File: src/rtl/grid_render_sequencer_pkg.sv
// ----------------------------------------------------------------------------
// grid_render_sequencer_pkg
// Definitions shared by the game logic, the grid render sequencer and the VGA
// renderer:
//   - default playfield geometry (DEF_GRID_WIDTH, DEF_GRID_HEIGHT, DEF_POS_W)
//   - entity codes stored in each grid RAM cell (entity_e)
//   - render sequencer FSM state encoding (state_e)
// ----------------------------------------------------------------------------
package grid_render_sequencer_pkg;

    localparam int DEF_GRID_WIDTH  = 40;
    localparam int DEF_GRID_HEIGHT = 30;
    localparam int DEF_POS_W       = 12;

    typedef enum logic [1:0] {
        ENT_APPLE = 2'b00,
        ENT_HEAD  = 2'b01,
        ENT_TAIL  = 2'b10,
        ENT_EMPTY = 2'b11
    } entity_e;

    typedef enum logic [2:0] {
        ST_IDLE,
        ST_CLEAR,
        ST_APPLE,
        ST_TAIL,
        ST_HEAD,
        ST_DONE
    } state_e;

endpackage

File: src/rtl/grid_render_sequencer_tail_rd_pipe.sv
// ----------------------------------------------------------------------------
// grid_render_sequencer_tail_rd_pipe
// LAT-deep valid shift register. A read strobe entering on in_valid appears on
// out_valid exactly LAT cycles later, in the same cycle the tail memory
// presents the matching read data.
// Ports:
//   clk, rst_n  clock, asynchronous active-low reset
//   in_valid    read strobe issued to the tail memory
//   out_valid   read data valid this cycle
// ----------------------------------------------------------------------------
module grid_render_sequencer_tail_rd_pipe #(
    parameter int LAT = 1
) (
    input  logic clk,
    input  logic rst_n,
    input  logic in_valid,
    output logic out_valid
);

    logic [LAT-1:0] sr;

    // NOTE: sequential state is updated with non-blocking assignments so every
    // flop samples the pre-edge value of its neighbours.
    always_ff @(posedge clk or negedge rst_n) begin
        if (!rst_n) begin
            sr <= '0;
        end else begin
            sr <= (sr << 1) | LAT'(in_valid);
        end
    end

    assign out_valid = sr[LAT-1];

endmodule

File: src/rtl/grid_render_sequencer.sv
// ----------------------------------------------------------------------------
// grid_render_sequencer
// Rebuilds the playfield grid RAM after each game-logic step: clears every
// cell, writes the apple, streams the tail positions out of tail memory,
// writes the head last, then pulses done. Owns the grid RAM write port.
//
// Ports:
//   clk, rst_n            clock, asynchronous active-low reset
//   start                 level; a rising edge requests a rebuild
//   num_tails             tails to draw (clamped to MAX_TAILS)
//   apple_pos, head_pos   linear cell positions (y*GRID_WIDTH + x)
//   tail_addr, tail_rd    tail-memory read address / strobe
//   tail_pos              tail-memory read data, TAIL_RD_LAT cycles after tail_rd
//   grid_we/waddr/wdata   registered grid RAM write port
//   busy, done            rebuild in progress / one-cycle completion pulse
//   pos_err               sticky: an out-of-range position was dropped
//
// Configuration macro GRID_DOUBLE_BUFFER_EN:
//   defined   - grid_waddr gains a bank MSB; writes target !disp_bank and
//               disp_bank (front bank for the VGA reader) flips on done.
//   undefined - single bank, no disp_bank port.
// ----------------------------------------------------------------------------
module grid_render_sequencer
    import grid_render_sequencer_pkg::*;
#(
    parameter int GRID_WIDTH  = DEF_GRID_WIDTH,
    parameter int GRID_HEIGHT = DEF_GRID_HEIGHT,
    parameter int POS_W       = DEF_POS_W,
    parameter int TAIL_AW     = 6,
    parameter int MAX_TAILS   = 63,
    parameter int TAIL_RD_LAT = 1
) (
    input  logic               clk,
    input  logic               rst_n,
    input  logic               start,
    input  logic [TAIL_AW-1:0] num_tails,
    input  logic [POS_W-1:0]   apple_pos,
    input  logic [POS_W-1:0]   head_pos,
    output logic [TAIL_AW-1:0] tail_addr,
    output logic               tail_rd,
    input  logic [POS_W-1:0]   tail_pos,
    output logic               grid_we,
`ifdef GRID_DOUBLE_BUFFER_EN
    output logic [POS_W:0]     grid_waddr,
    output logic               disp_bank,
`else
    output logic [POS_W-1:0]   grid_waddr,
`endif
    output logic [1:0]         grid_wdata,
    output logic               busy,
    output logic               done,
    output logic               pos_err
);

    localparam int                 CELLS     = GRID_WIDTH * GRID_HEIGHT;
    localparam logic [POS_W:0]     CELL_LIM  = (POS_W+1)'(CELLS);
    localparam logic [POS_W-1:0]   LAST_CELL = POS_W'(CELLS - 1);
    localparam logic [TAIL_AW-1:0] MAX_T     = TAIL_AW'(MAX_TAILS);

    state_e             state;
    logic               start_q;
    logic               pending;
    logic [POS_W-1:0]   apple_q, head_q, clr_cnt;
    logic [TAIL_AW-1:0] n_q, rd_cnt, wr_cnt;

    logic               start_edge, run_go, rd_valid;
    logic               wr_req, wr_ok;
    logic [POS_W-1:0]   wr_pos;
    entity_e            wr_code;
    logic [TAIL_AW-1:0] n_clamped;

    function automatic logic in_range(input logic [POS_W-1:0] p);
        return {1'b0, p} < CELL_LIM;
    endfunction

    assign start_edge = start & ~start_q;
    // A queued request restarts the run straight out of the done cycle.
    assign run_go     = start_edge | pending;
    assign n_clamped  = (num_tails > MAX_T) ? MAX_T : num_tails;

    grid_render_sequencer_tail_rd_pipe #(
        .LAT (TAIL_RD_LAT)
    ) u_tail_rd_pipe (
        .clk       (clk),
        .rst_n     (rst_n),
        .in_valid  (tail_rd),
        .out_valid (rd_valid)
    );

    // Which write (if any) the next clock edge issues to the grid RAM.
    // NOTE: every always_comb output gets a default first so no path can
    // leave it unassigned and infer a latch.
    always_comb begin
        wr_req  = 1'b0;
        wr_pos  = clr_cnt;
        wr_code = ENT_EMPTY;
        case (state)
            ST_IDLE:  begin wr_req = run_go;   wr_pos = '0;                           end
            ST_CLEAR: begin wr_req = 1'b1;                                            end
            ST_APPLE: begin wr_req = 1'b1;     wr_pos = apple_q;  wr_code = ENT_APPLE; end
            ST_TAIL:  begin wr_req = rd_valid; wr_pos = tail_pos; wr_code = ENT_TAIL;  end
            ST_HEAD:  begin wr_req = 1'b1;     wr_pos = head_q;   wr_code = ENT_HEAD;  end
            default:  ;
        endcase
        wr_ok = wr_req & in_range(wr_pos);
    end

    // NOTE: every flop including the snapshot registers is reset; nothing here
    // is a RAM array, so a reset costs nothing and keeps outputs known.
    always_ff @(posedge clk or negedge rst_n) begin
        if (!rst_n) begin
            state      <= ST_IDLE;
            start_q    <= 1'b0;
            pending    <= 1'b0;
            apple_q    <= '0;
            head_q     <= '0;
            clr_cnt    <= '0;
            n_q        <= '0;
            rd_cnt     <= '0;
            wr_cnt     <= '0;
            tail_addr  <= '0;
            tail_rd    <= 1'b0;
            grid_we    <= 1'b0;
            grid_waddr <= '0;
            grid_wdata <= ENT_APPLE;
            busy       <= 1'b0;
            done       <= 1'b0;
            pos_err    <= 1'b0;
`ifdef GRID_DOUBLE_BUFFER_EN
            disp_bank  <= 1'b0;
`endif
        end else begin
            start_q <= start;
            tail_rd <= 1'b0;
            done    <= 1'b0;

            grid_we <= wr_ok;
            if (wr_req) begin
`ifdef GRID_DOUBLE_BUFFER_EN
                grid_waddr <= {~disp_bank, wr_pos};
`else
                grid_waddr <= wr_pos;
`endif
                grid_wdata <= wr_code;
            end

            // A dropped write in the same cycle as a start edge still flags.
            if (start_edge)
                pos_err <= 1'b0;
            if (wr_req && !wr_ok)
                pos_err <= 1'b1;

            if (state != ST_IDLE && start_edge)
                pending <= 1'b1;

            case (state)
                ST_IDLE: begin
                    if (run_go) begin
                        apple_q <= apple_pos;
                        head_q  <= head_pos;
                        n_q     <= n_clamped;
                        clr_cnt <= POS_W'(1);
                        pending <= 1'b0;
                        busy    <= 1'b1;
                        state   <= ST_CLEAR;
                    end else begin
                        busy <= 1'b0;
                    end
                end
                ST_CLEAR: begin
                    clr_cnt <= clr_cnt + POS_W'(1);
                    if (clr_cnt == LAST_CELL)
                        state <= ST_APPLE;
                end
                ST_APPLE: begin
                    // First tail read goes out alongside the apple write.
                    if (n_q != '0) begin
                        tail_rd   <= 1'b1;
                        tail_addr <= '0;
                        rd_cnt    <= TAIL_AW'(1);
                        wr_cnt    <= '0;
                        state     <= ST_TAIL;
                    end else begin
                        state <= ST_HEAD;
                    end
                end
                ST_TAIL: begin
                    if (rd_cnt < n_q) begin
                        tail_rd   <= 1'b1;
                        tail_addr <= rd_cnt;
                        rd_cnt    <= rd_cnt + TAIL_AW'(1);
                    end
                    if (rd_valid) begin
                        wr_cnt <= wr_cnt + TAIL_AW'(1);
                        if (wr_cnt == n_q - TAIL_AW'(1))
                            state <= ST_HEAD;
                    end
                end
                ST_HEAD: begin
                    state <= ST_DONE;
                end
                ST_DONE: begin
                    done  <= 1'b1;
`ifdef GRID_DOUBLE_BUFFER_EN
                    disp_bank <= ~disp_bank;
`endif
                    state <= ST_IDLE;
                end
                default: state <= ST_IDLE;
            endcase
        end
    end

endmodule
File: config.mk
export PLATFORM = ihp-sg13g2
export DESIGN_NAME = grid_render_sequencer
export DESIGN_NICKNAME = d
export VERILOG_FILES = /design/src/rtl/grid_render_sequencer_pkg.sv /design/src/rtl/grid_render_sequencer_tail_rd_pipe.sv /design/src/rtl/grid_render_sequencer.sv
export SDC_FILE = /design/constraint.sdc
export NUM_CORES = 1
export LEC_CHECK = 0
export ABC_CLOCK_PERIOD_IN_PS = 1280
export BUFFER_PORTS_ARGS = -buffer_cell sg13g2_buf_4
export CAP_MARGIN = 20
export CORE_MARGIN = 20
export CORE_UTILIZATION = 52
export CTS_CLUSTER_DIAMETER = 100
export DETAILED_ROUTE_END_ITERATION = 16
export PLACE_DENSITY = 0.78
export SYNTH_ARGS = -nofsm -noshare
export SYNTH_HDL_FRONTEND = slang
export SYNTH_SLANG_ARGS = --single-unit
File: constraint.sdc
create_clock -name clk -period 1.28 [get_ports clk]
set_input_delay 0.064 -clock clk [delete_from_list [all_inputs] [get_ports clk]]
set_output_delay 0.064 -clock clk [all_outputs]
set_load 0.05 [all_outputs]
# After elaboration in Yosys (flattened, before gate mapping)
# Cells that the tools add are included.
[totals]
out_inout_bits = 25
in_bits = 45
register_bits = 85
wordCells = 85
[classes]
mux = 29
order_cmp = 2
n_reduce_logical = 15
n_addsub = 4
bitwise_logic = 4
n_eq_ne = 13
[op_table]
columns = ["op", "count"]
rows = [
  ["one-hot mux 12 bit (4 select lines)", 1],
  ["one-hot mux 6 bit (2 select lines)", 3],
  ["two-way mux 6 bit", 5],
  ["one-hot mux 12 bit (2 select lines)", 1],
  ["two-way mux 3 bit", 5],
  ["one-hot mux 3 bit (5 select lines)", 1],
  ["adder 12 x 1 -> 12 bit, second input constant", 1],
  ["adder 6 x 1 -> 6 bit, second input constant", 2],
  ["equality test 12 x 11 -> 1 bit, second input constant", 1],
  ["< comparator 12 x 11 -> 1 bit, second input constant", 1],
  ["two-way mux 12 bit", 1],
  ["!= test 2 bit, second input constant", 5],
  ["two-way mux 1 bit", 9],
  ["equality test 3 x 2 -> 1 bit, second input constant", 2],
  ["equality test 3 bit, second input constant", 2],
  ["equality test 6 bit", 1],
  ["< comparator 6 bit", 1],
  ["one-hot mux 2 bit (3 select lines)", 1],
  ["AND reduction 3 bit", 2],
  ["nonzero test 2 bit", 3],
  ["nonzero test 6 bit", 1],
  ["subtractor 6 x 1 -> 6 bit, second input constant", 1],
  ["AND reduction 2 bit", 2],
  ["AND reduction 4 bit", 1],
  ["12 further kinds", 14],
]

# Longest topological paths before layout
[logic_depth]
word_depth = 8
mapped_depth = 9
ltp_nobuf = 6

# Hierarchy
# From an unflattened synthesis, not the netlist that was laid out.
[hier_totals]
cells_unflattened = 448
hier_area_um2 = 8095.7
[by_module_without_submodules]
columns = ["module", "cells_per_inst", "seq_area_each_um2", "instances", "area_each_um2"]
rows = [
  ["grid_render_sequencer", 447, 4115.1, 1, 8046.7],
  ["grid_render_sequencer_tail_rd_pipe", 1, 49.0, 1, 49.0],
]

# Worst setup path before layout
# No wires, ideal clock.
[synth_path]
path_type = "reg-to-reg"
from = "reg clr_cnt[0]"
to = "reg clr_cnt[11]"
setup_time_ps = 115
path_buffers = 2
required_time_ps = 1165
slack_ps = -44
stages_incl_launch_ff = 9
period_less_slack_ps = 1324
arrival_time_ps = 1208
cell_sequence = "dfrbpq_1 -> buf_16 -> and4_2 -> and4_2 -> and3_1 -> buf_8 -> nand4_1 -> mux2_1 -> inv_2"
[synth_via]
elab_chain_cells = 2
[synth_rtl]
columns = ["item", "line", "source"]
rows = [
  ["start, declared", "grid_render_sequencer.sv:63", "logic [POS_W-1:0] apple_q, head_q, clr_cnt;"],
  ["start signal, assigned", "grid_render_sequencer.sv:171", "clr_cnt <= clr_cnt + POS_W'(1);"],
  ["adder 12 x 1 -> 12 bit", "grid_render_sequencer.sv:171", ""],
  ["one-hot mux 12 bit (2 select lines)", "grid_render_sequencer.sv:156", "case (state)"],
]
# No other way between the ends.
# A chain may end at the register's enable or synchronous reset.

# Worst setup path in the final report
[layout_path]
from = "reg state[2]"
to = "reg grid_we"
[layout_via]
elab_chain_cells = 4
word_cells_on_any_way = 10
cone_classes = "1 x order compare; 4 x eq/ne; 2 x mux; 1 x bitwise; 2 x reduce/logical"
[layout_rtl]
columns = ["item", "line", "source"]
rows = [
  ["start, declared", "grid_render_sequencer.sv:60", "state_e state;"],
  ["start signal, assigned", "grid_render_sequencer.sv:112", "state <= ST_IDLE;"],
  ["start signal, assigned", "grid_render_sequencer.sv:165", "state <= ST_CLEAR;"],
  ["start signal, assigned", "grid_render_sequencer.sv:173", "state <= ST_APPLE;"],
  ["equality test 3 bit, or another cell as far along", "grid_render_sequencer.sv:97", "case (state)"],
  ["one-hot mux 12 bit (4 select lines) or OR reduction 3 bit (tied branches)", "n/a", ""],
  ["< comparator 12 x 11 -> 1 bit or one-hot mux 1 bit (3 select lines) (tied branches)", "grid_render_sequencer.sv:73, grid_render_sequencer.sv:97", ""],
  ["bitwise AND 1 bit (*)", "grid_render_sequencer.sv:105", "wr_ok = wr_req & in_range(wr_pos);"],
  ["via wr_ok", "grid_render_sequencer.sv:67", "logic wr_req, wr_ok;"],
  ["end signal, assigned", "grid_render_sequencer.sv:137", "grid_we <= wr_ok;"],
  ["end, declared", "grid_render_sequencer.sv:42", "output logic grid_we,"],
]
# Mark *: on every way through the listed nets, which the timed path passes. The rest lies on a longest branch.

==> reports/qor.csv <==
stage;metric;value;unit
status;status;finished, violations left;
status;violations;fanout limit;
cts;root_buffer;buf_4;
sta;worst_pin_slew;0.258;ns
power_and_ir_drop;pwr-share-seq;0.656;
sta;finalCriticalPeriod;1.25;ns
routing;wire_per_inst;24.8;um
sta;relSlewSlack;0.897;
routing;num_vias;3781;
worst_setup_path;critical_path_required;1.48;ns
hold_path;holdPathStages;5;
cts;cts_buffer_depth;2;
worst_setup_path;r2r_start;state[2];
synthesis;netlist_area;8100;um^2
die;num_io_pins;70;
global_routing;grt.overflow.total;0;
worst_setup_path;critPathCaptureType;flip-flop;
power_and_ir_drop;p_int;4.60;mW
power_and_ir_drop;p_comb_frac;0.035;
routing;routedLengthmetal2;8560;um
sta;final-setup-viol-count;0;
routing;wl_metal3;6310;um
layout;finalNonFillerCells;627;
synthesis;syn_nets;491;
die;start_util;0.539;
worst_setup_path;arrival;1.44;ns
sta;finalSetupTns;0;ns
routing;drc;0;
die;dieHeight;165;um
global_routing;antenna_found_initial;0;
sta;hold_viol_final;0;
die;tapCellCount;0;
place;post-place-ws;0.0140;ns
layout;area_growth;27.5;%
power_and_ir_drop;clkPwrFrac;0.309;
cts;cts_tree;done;
routing;ant_nets;0;
synthesis;yosysSeqAreaShare;0.514;
worst_setup_path;ff2ff_path_depth;9;
die;core_area;15000;um^2
layout;final_layout_size_suffix_gt1_frac;0.203;
layout;antennaDiodeCount;0;
worst_setup_path;worstSetupPathType;reg2reg;
die;dieWidth;165;um
sta;rsz0062_at_grt;yes;
sta;max_freq;0.802;GHz
cts;cts-htree-levels;4;
synthesis;avgSynthCellArea;18.2;um^2
routing;drt-pass1-iter-count;4;
worst_setup_path;worstReg2RegEnd;grid_we;
sta;finalCritPeriodShare;0.974;
power_and_ir_drop;peakVddDrop;11.2;mV
place;dpl.cell_count;554;
power_and_ir_drop;switching_power;748;uW
worst_setup_path;cp_max_fo;6;
run;max_cap_violations;0;
global_routing;grt_pass1_vias;3770;
die;num_rows;32;
global_routing;grt_util_all_layers;0.0773;
cts;cts-buffers-inserted;17;
layout;ff_latch_area;4170;um^2
global_routing;grt_pass1_wl;24100;um
layout;nFillCells;666;
cts;cts_num_sinks;85;
power_and_ir_drop;p_sw_frac;0.140;
worst_setup_path;timing.reg2reg.setup_slack;0.03;ns
power_and_ir_drop;power.leakage;379;nW
layout;multi_input_area;3340;um^2
place;numPortBuffers;69;
routing;totalWireLength;15600;um
hold_path;hold_end;grid_waddr[3];
cts;clock_latency;0.33;ns
synthesis;yosysWarnings;1;
routing;vias_per_cell;6.03;
die;die-area;27200;um^2
synthesis;yosysUniqueCellTypes;35;
global_routing;grt_max_degree;17;
sta;worst_slack;0.0327;ns
hold_path;min-delay-path-class;in2reg;
layout;nets;663;
routing;drt_iter0_markers;267;
power_and_ir_drop;power_density;518;nW/um^2
worst_setup_path;crit_path_start_kind;flip-flop;
synthesis;synth-main-ff-cell;dfrbpq_1;
hold_path;worstHoldStart;tail_pos[3];
power_and_ir_drop;power;5.35;mW
place;gp_congestion;0.504;
routing;dr_wl_metal4;634;um
synthesis;ys_ff_latch;85;
sta;fin_skew;0.00405;ns
sta;drv_slew;0;
place;hpwl;11900;um
synthesis;syn_inst;446;
sta;drv_fanout;1;
cts;clk_pin_slew;0.04;ns
layout;fin_util;0.687;
[power groups by stage]
stage               sequential [mW]  combinational (mW)  clock, mW
finish                         3.51               0.188       1.65
detailed placement             3.55               0.126          0
global route                   3.51               0.201       1.77
floorplan                      3.55             0.00264          0
CTS                            3.51               0.188       1.68
global placement               3.55               0.123          0
[kinds of logic after synthesis]
| family | after synthesis | share of synthesized area |
|---|---|---|
| and+or+nand+nor | 150 | 0.175 |
| AOI/OAI and AO/OA | 106 | 0.134 |
| DFF | 85 | 0.514 |
| buffers and inverters | 57 | 0.0754 |
| muxes | 36 | 0.0806 |
| xor gates and xnor gates | 12 | 0.0215 |
[through the flow]
step | hold slack [ns] | instance area (um^2)
after floorplan | 0.0962 | 8110
after CTS | 0.0545 | 10200
after detailed placement | 0.166 | 9210
final | 0.0622 | 10300
after global placement | 0.162 | 9210
after global routing | 0.0773 | 10300
[routing by layer]
metal   track usage  part of all wire
Metal2        0.205              0.55
Metal3        0.114              0.41
Metal4            0             0.041
Metal5            0            0.0035
[worst max-delay path, cell delays in order, from the launching register on]
cell and delay (ns):
dfrbpq_1 0.23, buf_2 0.12, buf_2 0.11, nand3b_1 0.09
o21ai_1 0.07, a221oi_1 0.15, buf_2 0.12, nor2_1 0.05
and2_1 0.09, nor4_1 0.08
[cells in the mapped netlist (8+ instances only)]
| cell type | number | share of area |
|---|---|---|
| a21o_1 | 11 | 0.017 |
| a21oi_1 | 29 | 0.032 |
| a221oi_1 | 13 | 0.023 |
| a22oi_1 | 8 | 0.011 |
| and2_1 | 11 | 0.012 |
| buf_1 | 12 | 0.011 |
| buf_2 | 10 | 0.011 |
| buf_4 | 8 | 0.014 |
| dfrbpq_1 | 85 | 0.51 |
| inv_1 | 17 | 0.011 |
| mux2_1 | 36 | 0.081 |
| nand2_1 | 29 | 0.026 |
| nand3_1 | 19 | 0.021 |
| nand3b_1 | 18 | 0.028 |
| nor2_1 | 21 | 0.019 |
| nor2b_1 | 18 | 0.020 |
| o21ai_1 | 45 | 0.050 |
[area by class of cell]
class	instances	share of cell area
sequential	85	0.403
multi-input combinational	304	0.323
inverter	19	0.0104
clock buffer	17	0.0379
clock inverter	11	0.00580
timing repair buffer	191	0.219
[worst max path at each step]
stage                    end  startpoint  slack [ns]  depth (start not counted)
4_1_cts        grid_waddr[2]    state[1]       0.002                          6
6_report             grid_we    state[2]        0.03                          9
2_1_floorplan    clr_cnt[11]  clr_cnt[0]       0.003                          8
5_1_grt              grid_we    state[2]       -0.05                          9
3_3_place_gp         pos_err    state[0]        0.04                          7
3_5_place_dp   grid_waddr[4]    state[2]        0.01                          8
[cells in the final DEF, fill, tap and decap left out, types with 3 or more instances in the layout]
master / instances
a22oi_1: 8
buf_2: 24
nor2_1: 21
buf_8: 17
dfrbpq_1: 84
xnor2_1: 7
nand2_1: 29
nand3b_1: 18
xor2_1: 5
nand4_1: 5
or2_1: 3
dlygate4sd3_1: 32
nor4_1: 4
nor3_1: 3
and2_1: 10
a221oi_1: 13
mux2_1: 36
and3_1: 3
nand3_1: 19
inv_1: 28
a21oi_1: 28
nor2b_1: 17
nand2b_1: 6
buf_1: 61
buf_4: 74
o21ai_1: 45
a21o_1: 11
[flip-flops by register name (all words and copies together), names as in the netlist, 6 cells and up]
signal      cells
wr_cnt          6
rd_cnt          6
grid_waddr     12
n_q             6
tail_addr       6
head_q         12
apple_q        12
clr_cnt        12
[timing repair]
action | CTS | global route
pin swaps | 0 | 14
gates resized for setup | 1 | 18
endpoints found under the hold margin | 32 | 0
setup buffers | 0 | 13
hold buffers | 32 | 0
setup endpoints to repair | 1 | 25
Note: power is estimated with default switching activity, not from simulation.
